`src/rtl/mips_ctrl_pkg.sv`:
```
// Shared constants for the multicycle MIPS controller: FSM states, opcode/funct
// encodings, aluOp codes and the ALU operation codes.
package mips_ctrl_pkg;

    typedef enum logic [3:0] {
        S_FETCH   = 4'd0,
        S_DECODE  = 4'd1,
        S_MEMADR  = 4'd2,
        S_MEMRD   = 4'd3,
        S_MEMWB   = 4'd4,
        S_MEMWR   = 4'd5,
        S_RTYPEEX = 4'd6,
        S_RTYPEWB = 4'd7,
        S_BEQEX   = 4'd8,
        S_ADDIEX  = 4'd9,
        S_ADDIWB  = 4'd10,
        S_JEX     = 4'd11
    } state_t;

    localparam logic [5:0] OP_RTYPE = 6'b000000;
    localparam logic [5:0] OP_LW    = 6'b100011;
    localparam logic [5:0] OP_SW    = 6'b101011;
    localparam logic [5:0] OP_BEQ   = 6'b000100;
    localparam logic [5:0] OP_ADDI  = 6'b001000;
    localparam logic [5:0] OP_J     = 6'b000010;

    localparam logic [5:0] F_ADD = 6'b100000;
    localparam logic [5:0] F_SUB = 6'b100010;
    localparam logic [5:0] F_AND = 6'b100100;
    localparam logic [5:0] F_OR  = 6'b100101;
    localparam logic [5:0] F_SLT = 6'b101010;

    localparam logic [1:0] ALUOP_ADD   = 2'b00;
    localparam logic [1:0] ALUOP_SUB   = 2'b01;
    localparam logic [1:0] ALUOP_FUNCT = 2'b10;

    localparam logic [2:0] ALU_AND = 3'b000;
    localparam logic [2:0] ALU_OR  = 3'b001;
    localparam logic [2:0] ALU_ADD = 3'b010;
    localparam logic [2:0] ALU_SUB = 3'b110;
    localparam logic [2:0] ALU_SLT = 3'b111;

    function automatic logic funct_supported(input logic [5:0] f);
        case (f)
            F_ADD, F_SUB, F_AND, F_OR, F_SLT: return 1'b1;
            default:                          return 1'b0;
        endcase
    endfunction

    function automatic logic opcode_supported(input logic [5:0] op);
        case (op)
            OP_RTYPE, OP_LW, OP_SW, OP_BEQ, OP_ADDI, OP_J: return 1'b1;
            default:                                       return 1'b0;
        endcase
    endfunction

endpackage

```
`src/rtl/alu_decoder.sv`:
```
// Maps the controller's aluOp (and funct for R-type) onto the datapath ALU code.
module alu_decoder
    import mips_ctrl_pkg::*;
(
    input  logic [1:0] aluOp,
    input  logic [5:0] funct,
    output logic [2:0] aluControl
);

    always_comb begin
        aluControl = ALU_ADD;
        case (aluOp)
            ALUOP_ADD: aluControl = ALU_ADD;
            ALUOP_SUB: aluControl = ALU_SUB;
            ALUOP_FUNCT: begin
                // Unsupported funct falls back to ADD; DECODE flags it as illegal.
                case (funct)
                    F_ADD:   aluControl = ALU_ADD;
                    F_SUB:   aluControl = ALU_SUB;
                    F_AND:   aluControl = ALU_AND;
                    F_OR:    aluControl = ALU_OR;
                    F_SLT:   aluControl = ALU_SLT;
                    default: aluControl = ALU_ADD;
                endcase
            end
            default: aluControl = ALU_ADD;
        endcase
    end

endmodule

```
`src/rtl/multicycle_controller.sv`:
```
// Moore sequencing FSM for the multicycle MIPS datapath: drives enables, mux
// selects and the ALU code for each fetch/decode/execute/memory/writeback step.
module multicycle_controller
    import mips_ctrl_pkg::*;
(
    input  logic       clk,
    input  logic       rst,
    input  logic [5:0] opcode,
    input  logic [5:0] funct,
    input  logic       zero,
    output logic       pcEn,
    output logic       iOrD,
    output logic       memWrite,
    output logic       irWrite,
    output logic       memtoReg,
    output logic       regDst,
    output logic       regWrite,
    output logic       aluSrcA,
    output logic [1:0] aluSrcB,
    output logic [1:0] pcSrc,
    output logic [2:0] aluControl,
    output logic       illegal
);

    state_t     state_q, state_d;
    logic       pcWrite;
    logic       branch;
    logic [1:0] aluOp;

    always_ff @(posedge clk) begin
        if (rst) begin
            state_q <= S_FETCH;
        end else begin
            state_q <= state_d;
        end
    end

    always_comb begin
        state_d = S_FETCH;
        case (state_q)
            S_FETCH: state_d = S_DECODE;
            S_DECODE: begin
                case (opcode)
                    OP_LW, OP_SW: state_d = S_MEMADR;
                    OP_RTYPE:     state_d = funct_supported(funct) ? S_RTYPEEX : S_FETCH;
                    OP_BEQ:       state_d = S_BEQEX;
                    OP_ADDI:      state_d = S_ADDIEX;
                    OP_J:         state_d = S_JEX;
                    default:      state_d = S_FETCH;
                endcase
            end
            S_MEMADR:  state_d = (opcode == OP_LW) ? S_MEMRD : S_MEMWR;
            S_MEMRD:   state_d = S_MEMWB;
            S_RTYPEEX: state_d = S_RTYPEWB;
            S_ADDIEX:  state_d = S_ADDIWB;
            default:   state_d = S_FETCH;
        endcase
    end

    always_comb begin
        pcWrite  = 1'b0;
        branch   = 1'b0;
        aluOp    = ALUOP_ADD;
        iOrD     = 1'b0;
        memWrite = 1'b0;
        irWrite  = 1'b0;
        memtoReg = 1'b0;
        regDst   = 1'b0;
        regWrite = 1'b0;
        aluSrcA  = 1'b0;
        aluSrcB  = 2'b00;
        pcSrc    = 2'b00;
        illegal  = 1'b0;
        case (state_q)
            S_FETCH: begin
                irWrite = 1'b1;
                aluSrcB = 2'b01;
                pcWrite = 1'b1;
            end
            S_DECODE: begin
                aluSrcB = 2'b11;
                illegal = !opcode_supported(opcode) ||
                          ((opcode == OP_RTYPE) && !funct_supported(funct));
            end
            S_MEMADR, S_ADDIEX: begin
                aluSrcA = 1'b1;
                aluSrcB = 2'b10;
            end
            S_MEMRD: iOrD = 1'b1;
            S_MEMWB: begin
                memtoReg = 1'b1;
                regWrite = 1'b1;
            end
            S_MEMWR: begin
                iOrD     = 1'b1;
                memWrite = 1'b1;
            end
            S_RTYPEEX: begin
                aluSrcA = 1'b1;
                aluOp   = ALUOP_FUNCT;
            end
            S_RTYPEWB: begin
                regDst   = 1'b1;
                regWrite = 1'b1;
            end
            S_BEQEX: begin
                aluSrcA = 1'b1;
                aluOp   = ALUOP_SUB;
                pcSrc   = 2'b01;
                branch  = 1'b1;
            end
            S_ADDIWB: regWrite = 1'b1;
            S_JEX: begin
                pcSrc   = 2'b10;
                pcWrite = 1'b1;
            end
            default: ;
        endcase

        pcEn = pcWrite | (branch & zero);

        // Reset overrides whatever state is held so no write can leak out mid-op.
        if (rst) begin
            pcEn     = 1'b0;
            iOrD     = 1'b0;
            memWrite = 1'b0;
            irWrite  = 1'b0;
            memtoReg = 1'b0;
            regDst   = 1'b0;
            regWrite = 1'b0;
            aluSrcA  = 1'b0;
            aluSrcB  = 2'b01;
            pcSrc    = 2'b00;
            aluOp    = ALUOP_ADD;
            illegal  = 1'b0;
        end
    end

    alu_decoder u_alu_decoder (
        .aluOp      (aluOp),
        .funct      (funct),
        .aluControl (aluControl)
    );

endmodule

```
`config.mk`:
```
export PLATFORM = ihp-sg13g2
export DESIGN_NAME = multicycle_controller
export DESIGN_NICKNAME = d
export VERILOG_FILES = /design/src/rtl/mips_ctrl_pkg.sv /design/src/rtl/alu_decoder.sv /design/src/rtl/multicycle_controller.sv
export SDC_FILE = /design/constraint.sdc
export NUM_CORES = 1
export LEC_CHECK = 0
export ABC_AREA = 1
export BUFFER_PORTS_ARGS = -buffer_cell sg13g2_buf_2
export CAP_MARGIN = 20
export CORE_AREA = 20 20 83 86
export DETAILED_ROUTE_END_ITERATION = 8
export DIE_AREA = 0 0 103 106
export GPL_TIMING_DRIVEN = 0
export PLACE_DENSITY = 0.47
export REMOVE_ABC_BUFFERS = 1
export SYNTH_ARGS = -nofsm -noshare
export SYNTH_HDL_FRONTEND = slang
export SYNTH_SLANG_ARGS = --single-unit
```
`constraint.sdc`:
```
create_clock -name clk -period 0.9 [get_ports clk]
set_input_delay 0.135 -clock clk [delete_from_list [all_inputs] [get_ports clk]]
set_output_delay 0.135 -clock clk [all_outputs]
set_load 0.01 [all_outputs]
```
==> flow_metrics.py, run 1 <==
metrics = {
    "placed_design": {
        "dp_hpwl_mm": 2.31,
        "io_buffers": 30,
        "place_area_um2": 1310,
        "globalplace.congestion": 0.500,
    },
    "worst_setup_path": {
        "cp-start-kind": "flip-flop",
        "cp_max_fo": 4,
        "cp_data_arrival_time_ns": 0.85,
        "endpoint_kind": "output port",
        "required_ns": 0.76,
        "worst-setup-path-type": "flip-flop to output port",
    },
    "grt": {
        "grt_pass1_wl_mm": 4.54,
        "antenna_found_initial": 0,
        "globalRouteOverflowTotal": 0,
        "grt.total_usage": 0.0376,
        "grt_pass1_vias": 763,
        "grt_max_degree": 8,
    },
    "cells_and_area": {
        "top_regs": "state_q x4",
        "multiInputGateArea_um2": 744,
        "final_common_cell": "buf_2",
        "num-fill-cells": 276,
        "nets": 178,
        "largest_register_ffs": 4,
        "final_layout_size_suffix_gt1_frac": 0.385,
        "diodes": 0,
        "regArea_um2": 203,
        "syn2layout_area_growth_pct": 53.4,
        "most-common-layout-cells": "buf_2, buf_1, inv_1",
        "regMostFlops": "state_q",
        "finish.utilization": 0.413,
        "stdcell_area_um2": 1560,
    },
    "floorplanning": {
        "die_h_um": 106,
        "start_util": 0.269,
        "n_tap_cell": 0,
        "boundaryPins": 31,
        "rows": 16,
        "die_area_um2": 10900,
        "core_um2": 3770,
        "die_x_um": 103,
    },
    "drt": {
        "drc": 0,
        "route.metal4.wl_um": 6,
        "ant_nets": 0,
        "avgViaCountPerCell": 4.71,
        "vias": 758,
        "dr.pass1.iters": 4,
        "wl_per_cell_um": 18.2,
        "drt-initial-drc-count": 17,
        "wl_metal2_mm": 1.72,
        "highest_layer": "Metal4",
        "wl_mm": 2.94,
        "wl_metal3_mm": 1.21,
    },
    "clock_tree": {
        "path_clk_slew_ns": 0.03,
        "cts_tree": "built",
        "numCtsBuffers": 3,
        "clock_sinks": 4,
        "cts_max_level": 1,
        "insertion_delay_ns": 0.13,
        "clock_path_buffers": 2,
        "cts_root_buf": "buf_2",
    },
    "logic_synthesis": {
        "synth.distinct_cells": 18,
        "synth-seq-cells": 4,
        "syn-instance-count": 106,
        "synth_area_um2": 1020,
        "ys_seq_area_frac": 0.193,
        "netlist.area_leader.share": 0.193,
        "yosys-top-cells-area": "dfrbpq_1, nand2_1, nor2_1, inv_1, nand3_1",
        "synth_area_leader_cell": "dfrbpq_1",
        "ys_warn_count": 1,
        "syn_area_per_cell_um2": 9.59,
        "synth_ff_type": "dfrbpq_1",
    },
    "status": {
        "outcome": "complete, but fails checks",
        "violations": "setup timing",
    },
    "timing": {
        "period_minus_slack_ns": 0.984,
        "fanout_violations": 0,
        "tns_ns": -0.800,
        "fin_skew_ns": 0.00109,
        "timing.final.ws_setup_ns": -0.0839,
        "setup_violations": 13,
        "grt_setup_unrepaired": "yes",
        "drv_slew": 0,
        "fmax_ghz": 1.02,
        "hold_viol": 0,
        "relSlewSlack": 0.916,
        "fin_crit_sh": 1.09,
        "holdWs_ns": 0.331,
        "tightest_slew_ns": 0.211,
    },
    "flow_run": {
        "maxCapViolCount": 0,
    },
    "power_and_ir_drop": {
        "p_leak_nw": 140,
        "power_density_nw_per_um2": 308,
        "ir_worst_vdd_v": 0.00395,
    },
    "min_path": {
        "hp-class": "input port to flip-flop",
    },
}
cell families after synthesis:
| logic type | after synthesis | share of synthesized area |
|---|---|---|
| simple gates | 65 | 0.543 |
| buf+inv | 21 | 0.114 |
| compound gates | 15 | 0.143 |
| flops | 4 | 0.193 |
| other cells | 1 | 0.00714 |
final timing paths:
| kind | slack [ns] | startpoint | depth (start not counted) | endpoint |
|---|---|---|---|---|
| worst max-delay path | -0.08 | state_q[2]$_SDFF_PP0_ | 7 | aluControl[0] |
| worst min-delay path | 0.33 | rst | 3 | state_q[2]$_SDFF_PP0_ |
| worst max register to register | -0.06 | state_q[0]$_SDFF_PP0_ | 6 | state_q[0]$_SDFF_PP0_ |
| worst min register to register | 0.41 | state_q[1]$_SDFF_PP0_ | 3 | state_q[0]$_SDFF_PP0_ |
repair_timing:
action	in CTS	in global routing
gates resized for setup	19	3
hold endpoints to repair	0	0
gates cloned	0	0
endpoints found under the setup margin	19	20
hold buffers	0	0
pin swaps	8	2
setup buffers	17	2
through the flow:
| stage | setup slack [ns] | total power [W] | instances |
|---|---|---|---|
| 3_3_place_gp | -0.123 | 0.000358 | 139 |
| 6_report | -0.0839 | 0.000480 | 161 |
| 5_1_grt | -0.162 | 0.000507 | 161 |
| 2_1_floorplan | 0.0554 | 0.000309 | 109 |
| 4_1_cts | -0.0790 | 0.000480 | 159 |
| 3_5_place_dp | -0.113 | 0.000359 | 139 |
worst max-delay path, stage by stage, from the launching register on:
cell and delay, ns:
dfrbpq_2 0.21, inv_4 0.04, nor3_2 0.08, inv_2 0.07, nor2_2 0.08, nand3_1 0.08, o21ai_1 0.05, buf_2 0.11
routing by layer:
metal,track usage,vias up
Metal2,0.101,310
Metal4,0,0
Metal5,0,-
Metal1,-,446
Metal3,0.0560,2
Yosys cell counts (all sizes together), types with 3 or more instances:
cell type  instances
nand3             11
o21ai              6
nor3               8
dfrbpq             4
and2               3
nor2              21
a21oi              8
inv               21
nand2             16
nor2b              4
final cells by class:
class	count	area share
multi-input combinational	80	0.477
timing repair buffer	49	0.275
sequential	4	0.130
inverter	21	0.0815
tie	4	0.0186
clock buffer	3	0.0175
report_power, final:
| part | switching [W] | internal (W) | total (W) |
|---|---|---|---|
| Combinational | 0.0000618 | 0.0000588 | 0.000121 |
| Sequential | 0.00000536 | 0.000249 | 0.000254 |
| Clock | 0.0000398 | 0.0000648 | 0.000105 |
| Total | 0.000107 | 0.000373 | 0.000480 |
Power figures use the tool's default switching activity.
==> run 2: changes to the inputs <==
PLACE_DENSITY = not set   (was 0.47)
==> flow_metrics.py, run 2 (synthesis gave the netlist of run 1 again) <==
metrics = {
    "timing": {
        "tns_ns": -1.27,
        "fin_crit_sh": 1.14,
        "tightest_slew_ns": 0.214,
        "grt_setup_unrepaired": "yes",
        "relSlewSlack": 0.915,
        "fanout_violations": 0,
        "setup_violations": 17,
        "fmax_ghz": 0.974,
        "drv_slew": 0,
        "period_minus_slack_ns": 1.03,
        "fin_skew_ns": 0.00138,
        "timing.final.ws_setup_ns": -0.127,
        "hold_viol": 0,
    },
    "power_and_ir_drop": {
        "ir_worst_vdd_v": 0.00252,
        "switching_share": 0.238,
        "seqPwrFrac": 0.512,
        "p_comb_frac": 0.266,
        "p_switching_w": 0.000118,
        "intPower_w": 0.000378,
        "p_leak_nw": 138,
        "power_density_nw_per_um2": 298,
        "pwr-share-clk": 0.222,
    },
    "worst_setup_path": {
        "worst-setup-path-type": "flip-flop to output port",
        "reg2reg_to": "state_q[1]$_SDFF_PP0_",
        "crit_family": "buffers and inverters",
        "cp_max_fo": 3,
        "required_ns": 0.76,
        "path_cells": "inv_4 > buf_2 > nand2_2 > nor2_2 > buf_2 > inv_1 > o21ai_1 > buf_2",
        "r2r_slack_ns": -0.09,
        "cpMaxStageDelayCell": "dfrbpq_2",
        "cp_data_arrival_time_ns": 0.89,
        "r2r_cells": 6,
        "worstReg2RegStart": "state_q[0]$_SDFF_PP0_",
        "slowest_delay_ns": 0.20,
        "crit_buf_inv": 5,
        "cp_common_cell": "buf_2",
        "endpoint_kind": "output port",
        "cp-start-kind": "flip-flop",
    },
    "drt": {
        "avgViaCountPerCell": 4.88,
        "ant_nets": 0,
        "drt-initial-drc-count": 22,
        "wl_per_cell_um": 18.8,
        "drc": 0,
        "vias": 829,
        "dr.pass1.iters": 4,
        "wl_mm": 3.20,
    },
    "placed_design": {
        "place_area_um2": 1310,
        "globalplace.congestion": 0.555,
        "io_buffers": 30,
        "dp_hpwl_mm": 2.35,
        "dpl.cell_count": 139,
    },
    "clock_tree": {
        "numCtsBuffers": 3,
        "clock_sinks": 4,
        "insertion_delay_ns": 0.14,
        "cts_tree": "built",
        "clock_path_buffers": 2,
        "path_clk_slew_ns": 0.03,
        "cts_max_level": 1,
        "cts_root_buf": "buf_2",
    },
    "floorplanning": {
        "die_area_um2": 10900,
        "boundaryPins": 31,
        "die_h_um": 106,
        "n_tap_cell": 0,
        "rows": 16,
        "start_util": 0.269,
        "core_um2": 3770,
        "die_x_um": 103,
    },
    "cells_and_area": {
        "nets": 187,
        "final_layout_size_suffix_gt1_frac": 0.447,
        "fin_cells": 170,
        "top_regs": "state_q x4",
        "most-common-layout-cells": "buf_2, buf_1, inv_1",
        "syn2layout_area_growth_pct": 64.1,
        "largest_register_ffs": 4,
        "regMostFlops": "state_q",
        "diodes": 0,
        "final_common_cell": "buf_2",
        "num-fill-cells": 263,
        "stdcell_area_um2": 1670,
    },
    "flow_run": {
        "maxCapViolCount": 0,
    },
    "min_path": {
        "holdPathEnd": "state_q[2]$_SDFF_PP0_",
        "holdPathStages": 3,
        "worstHoldStart": "rst",
        "hp-class": "input port to flip-flop",
    },
    "grt": {
        "grt_pass1_wl_mm": 4.89,
        "antenna_found_initial": 0,
        "grt_pass1_vias": 818,
        "grt_max_degree": 8,
        "globalRouteOverflowTotal": 0,
        "grt.total_usage": 0.0404,
    },
    "status": {
        "violations": "setup timing",
        "outcome": "complete, but fails checks",
    },
}
## run 2: area by class of cell
type                    count  area, um2  area share
tie cells                   4       29.0      0.0174
multi-input cells          80        778       0.467
flip-flops and latches      4        203       0.122
inverters                  21        131      0.0783
repair buffers             58        499       0.299
clock buffers               3       27.2      0.0163
## run 2: how the worst max path moves through the flow
stage	startpoint	to	slack [ns]	cells past startpoint
finish	state_q[2]$_SDFF_PP0_	regWrite	-0.13	8
detailed placement	state_q[2]$_SDFF_PP0_	aluControl[0]	-0.12	7
CTS	state_q[2]$_SDFF_PP0_	aluControl[0]	-0.09	7
global route	state_q[2]$_SDFF_PP0_	pcEn	-0.21	9
global placement	state_q[1]$_SDFF_PP0_	illegal	-0.09	6
floorplan	state_q[2]$_SDFF_PP0_	aluControl[0]	0.06	6
## run 2: worst reg2reg max path, stage by stage (launching register included)
cell and delay, ns:
dfrbpq_2 0.21, nand2b_2 0.14, nor2_2 0.10, buf_2 0.11
a21oi_2 0.05, a21o_2 0.18, a21oi_2 0.07
## run 2: routing by layer
metal	GRT usage	wire length [um]	vias to the layer above
Metal3	0.0648	1320	8
Metal5	0	0	-
Metal2	0.102	1830	358
Metal1	-	-	463
Metal4	0	53	0
## run 2: repair_timing
item / CTS / global route
resized for setup: 21 / 15
hold buffers: 0 / 0
setup buffers: 18 / 10
setup endpoints to repair: 19 / 20
pin swaps: 10 / 15
gates cloned: 0 / 0
## run 2: through the flow
| step | total power [W] | worst slack (ns) | utilization | hold WS (ns) |
|---|---|---|---|---|
| floorplan | 0.000309 | 0.0554 | - | 0.281 |
| global placement | 0.000357 | -0.0934 | 0.347 | 0.432 |
| detailed placement | 0.000360 | -0.116 | 0.347 | 0.438 |
| CTS | 0.000485 | -0.0922 | 0.407 | 0.329 |
| global route | 0.000524 | -0.206 | 0.442 | 0.319 |
| finish | 0.000497 | -0.127 | 0.442 | 0.307 |
## run 2: power by group through the flow
stage / Combinational [W] / Sequential, W / Clock, W
2_1_floorplan: 0.0000571 / 0.000252 / 0
3_3_place_gp: 0.000103 / 0.000254 / 0
3_5_place_dp: 0.000105 / 0.000254 / 0
4_1_cts: 0.000119 / 0.000255 / 0.000111
5_1_grt: 0.000146 / 0.000255 / 0.000123
6_report: 0.000132 / 0.000254 / 0.000110
==> run 3: changes to the inputs <==
ABC_AREA = 0   (was 1)
PLACE_DENSITY = 0.61   (was not set)
==> flow_metrics.py, run 3 <==
metrics = {
    "status": {
        "outcome": "complete, but fails checks",
        "violations": "setup timing",
    },
    "floorplanning": {
        "die_x_um": 103,
        "n_tap_cell": 0,
        "boundaryPins": 31,
        "die_area_um2": 10900,
        "core_um2": 3770,
        "start_util": 0.281,
        "rows": 16,
        "die_h_um": 106,
    },
    "cells_and_area": {
        "final_common_cell": "buf_2",
        "num-fill-cells": 250,
        "regMostFlops": "state_q",
        "stdcell_area_um2": 1680,
        "nets": 163,
        "final_layout_size_suffix_gt1_frac": 0.486,
        "diodes": 0,
        "most-common-layout-cells": "buf_2, buf_1, a21oi_1",
        "multiInputGateArea_um2": 833,
        "regArea_um2": 203,
        "largest_register_ffs": 4,
        "finish.utilization": 0.444,
        "syn2layout_area_growth_pct": 58.2,
        "top_regs": "state_q x4",
    },
    "placed_design": {
        "dp_hpwl_mm": 2.44,
        "io_buffers": 30,
        "post-place-ws_ns": -0.192,
        "globalplace.congestion": 0.566,
        "place_area_um2": 1320,
    },
    "flow_run": {
        "maxCapViolCount": 0,
    },
    "timing": {
        "fin_skew_ns": 0.00167,
        "drv_slew": 0,
        "grt_setup_unrepaired": "yes",
        "fin_crit_sh": 1.16,
        "fmax_ghz": 0.955,
        "setup_violations": 16,
        "timing.final.ws_setup_ns": -0.147,
        "tns_ns": -1.17,
        "period_minus_slack_ns": 1.05,
        "relSlewSlack": 0.910,
        "fanout_violations": 0,
        "tightest_slew_ns": 0.226,
        "hold_viol": 0,
    },
    "clock_tree": {
        "path_clk_slew_ns": 0.03,
        "cts_max_level": 1,
        "ctsHoldBuffers": 0,
        "clock_path_buffers": 2,
        "cts_tree": "built",
        "clock_sinks": 4,
        "insertion_delay_ns": 0.14,
        "cts_root_buf": "buf_2",
        "numCtsBuffers": 3,
    },
    "grt": {
        "antenna_found_initial": 0,
        "grt_max_degree": 9,
        "globalRouteOverflowTotal": 0,
        "grt_pass1_vias": 857,
        "grt_pass1_wl_mm": 5.15,
        "grt.total_usage": 0.0419,
    },
    "logic_synthesis": {
        "synth_common_cells": "nand2_1, a21oi_1, nor2_1",
        "synth_area_leader_cell": "dfrbpq_1",
        "synth_area_um2": 1060,
        "synth_ff_type": "dfrbpq_1",
        "netlist.area_leader.share": 0.185,
        "synth-seq-cells": 4,
        "ys_warn_count": 1,
        "synth.distinct_cells": 29,
        "syn_area_per_cell_um2": 11.6,
        "syn-instance-count": 91,
        "ys_seq_area_frac": 0.185,
        "synth.most_common_cell": "nand2_1",
        "yosys-top-cells-area": "dfrbpq_1, nor4_1, a21oi_1, nand2_1, nor2_1",
    },
    "worst_setup_path": {
        "cp_data_arrival_time_ns": 0.91,
        "endpoint_kind": "output port",
        "cp_max_fo": 4,
        "cp-start-kind": "flip-flop",
        "worst-setup-path-type": "flip-flop to output port",
        "required_ns": 0.76,
    },
    "drt": {
        "vias": 820,
        "ant_nets": 0,
        "route.metal4.wl_um": 65,
        "drc": 0,
        "wl_metal2_mm": 1.65,
        "drt-initial-drc-count": 45,
        "dr.pass1.iters": 4,
        "wl_metal3_mm": 1.66,
        "avgViaCountPerCell": 5.62,
        "wl_per_cell_um": 23.1,
        "wl_mm": 3.38,
    },
    "power_and_ir_drop": {
        "power_density_nw_per_um2": 298,
        "p_leak_nw": 139,
        "p_total_w": 0.000500,
        "ir_worst_vdd_v": 0.000753,
    },
    "min_path": {
        "hp-class": "input port to flip-flop",
    },
}
run 3: changes by cell type after synthesis, moves of 3 or more:
cell and delta:
nor2_1 -7, nand2_1 -5, inv_1 -17, nor2_2 -4
and2_1 -3, nor4_1 +8, nand3_1 -8
run 3: logic make-up (layout without fill, tap and decap cells):
kind of cell,Yosys count,after routing,share of synthesized area
AO/OA/AOI/OAI,19,19,0.169
XOR/XNOR,3,3,0.0411
buffers and inverters,11,63,0.115
flip-flops,4,4,0.185
multiplexers,1,1,0.0188
other,1,4,0.00685
AND/OR/NAND/NOR,52,52,0.464
run 3: critical path, stage by stage, from the launching register on:
cell      delay [ns]
dfrbpq_2        0.21
buf_8           0.08
nand2b_2        0.10
buf_2           0.09
nand4_1         0.10
a21oi_1         0.09
buf_2           0.10
run 3: final cells by class:
| type | count | share of cell area |
|---|---|---|
| Sequential cell | 4 | 0.121 |
| Multi-Input combinational cell | 75 | 0.497 |
| Timing Repair Buffer | 54 | 0.315 |
| Clock buffer | 3 | 0.0162 |
| Tie cell | 4 | 0.0173 |
| Inverter | 6 | 0.0335 |
run 3: metal layers:
layer | GRT usage | share of wire
Metal5 | 0 | 0
Metal4 | 0 | 0.019
Metal3 | 0.0718 | 0.49
Metal2 | 0.0998 | 0.49
run 3: per-stage QoR:
step                      hold slack, ns  instances
after floorplan                    0.196         89
after global placement             0.379        119
after detailed placement           0.364        125
after CTS                          0.271        142
after global routing               0.292        146
final                              0.272        146
run 3: final timing paths:
path | start | cells after the start | to | slack (ns)
setup / recovery | state_q[1]$_SDFF_PP0_ | 6 | regWrite | -0.15
setup reg to reg | state_q[1]$_SDFF_PP0_ | 6 | state_q[2]$_SDFF_PP0_ | 0.01
hold reg to reg | state_q[0]$_SDFF_PP0_ | 3 | state_q[0]$_SDFF_PP0_ | 0.39
hold / removal | opcode[4] | 4 | state_q[3]$_SDFF_PP0_ | 0.27
run 3: timing repair:
item / CTS / global route
pin swaps: 8 / 9
setup buffers: 15 / 4
resized for setup: 25 / 12
setup endpoints to repair: 18 / 19
run 3: report_power, final:
group / switching [W] / total, W / internal (W)
sequential: 0.00000444 / 0.000252 / 0.000248
combinational: 0.0000778 / 0.000139 / 0.0000612
clock: 0.0000438 / 0.000109 / 0.0000649
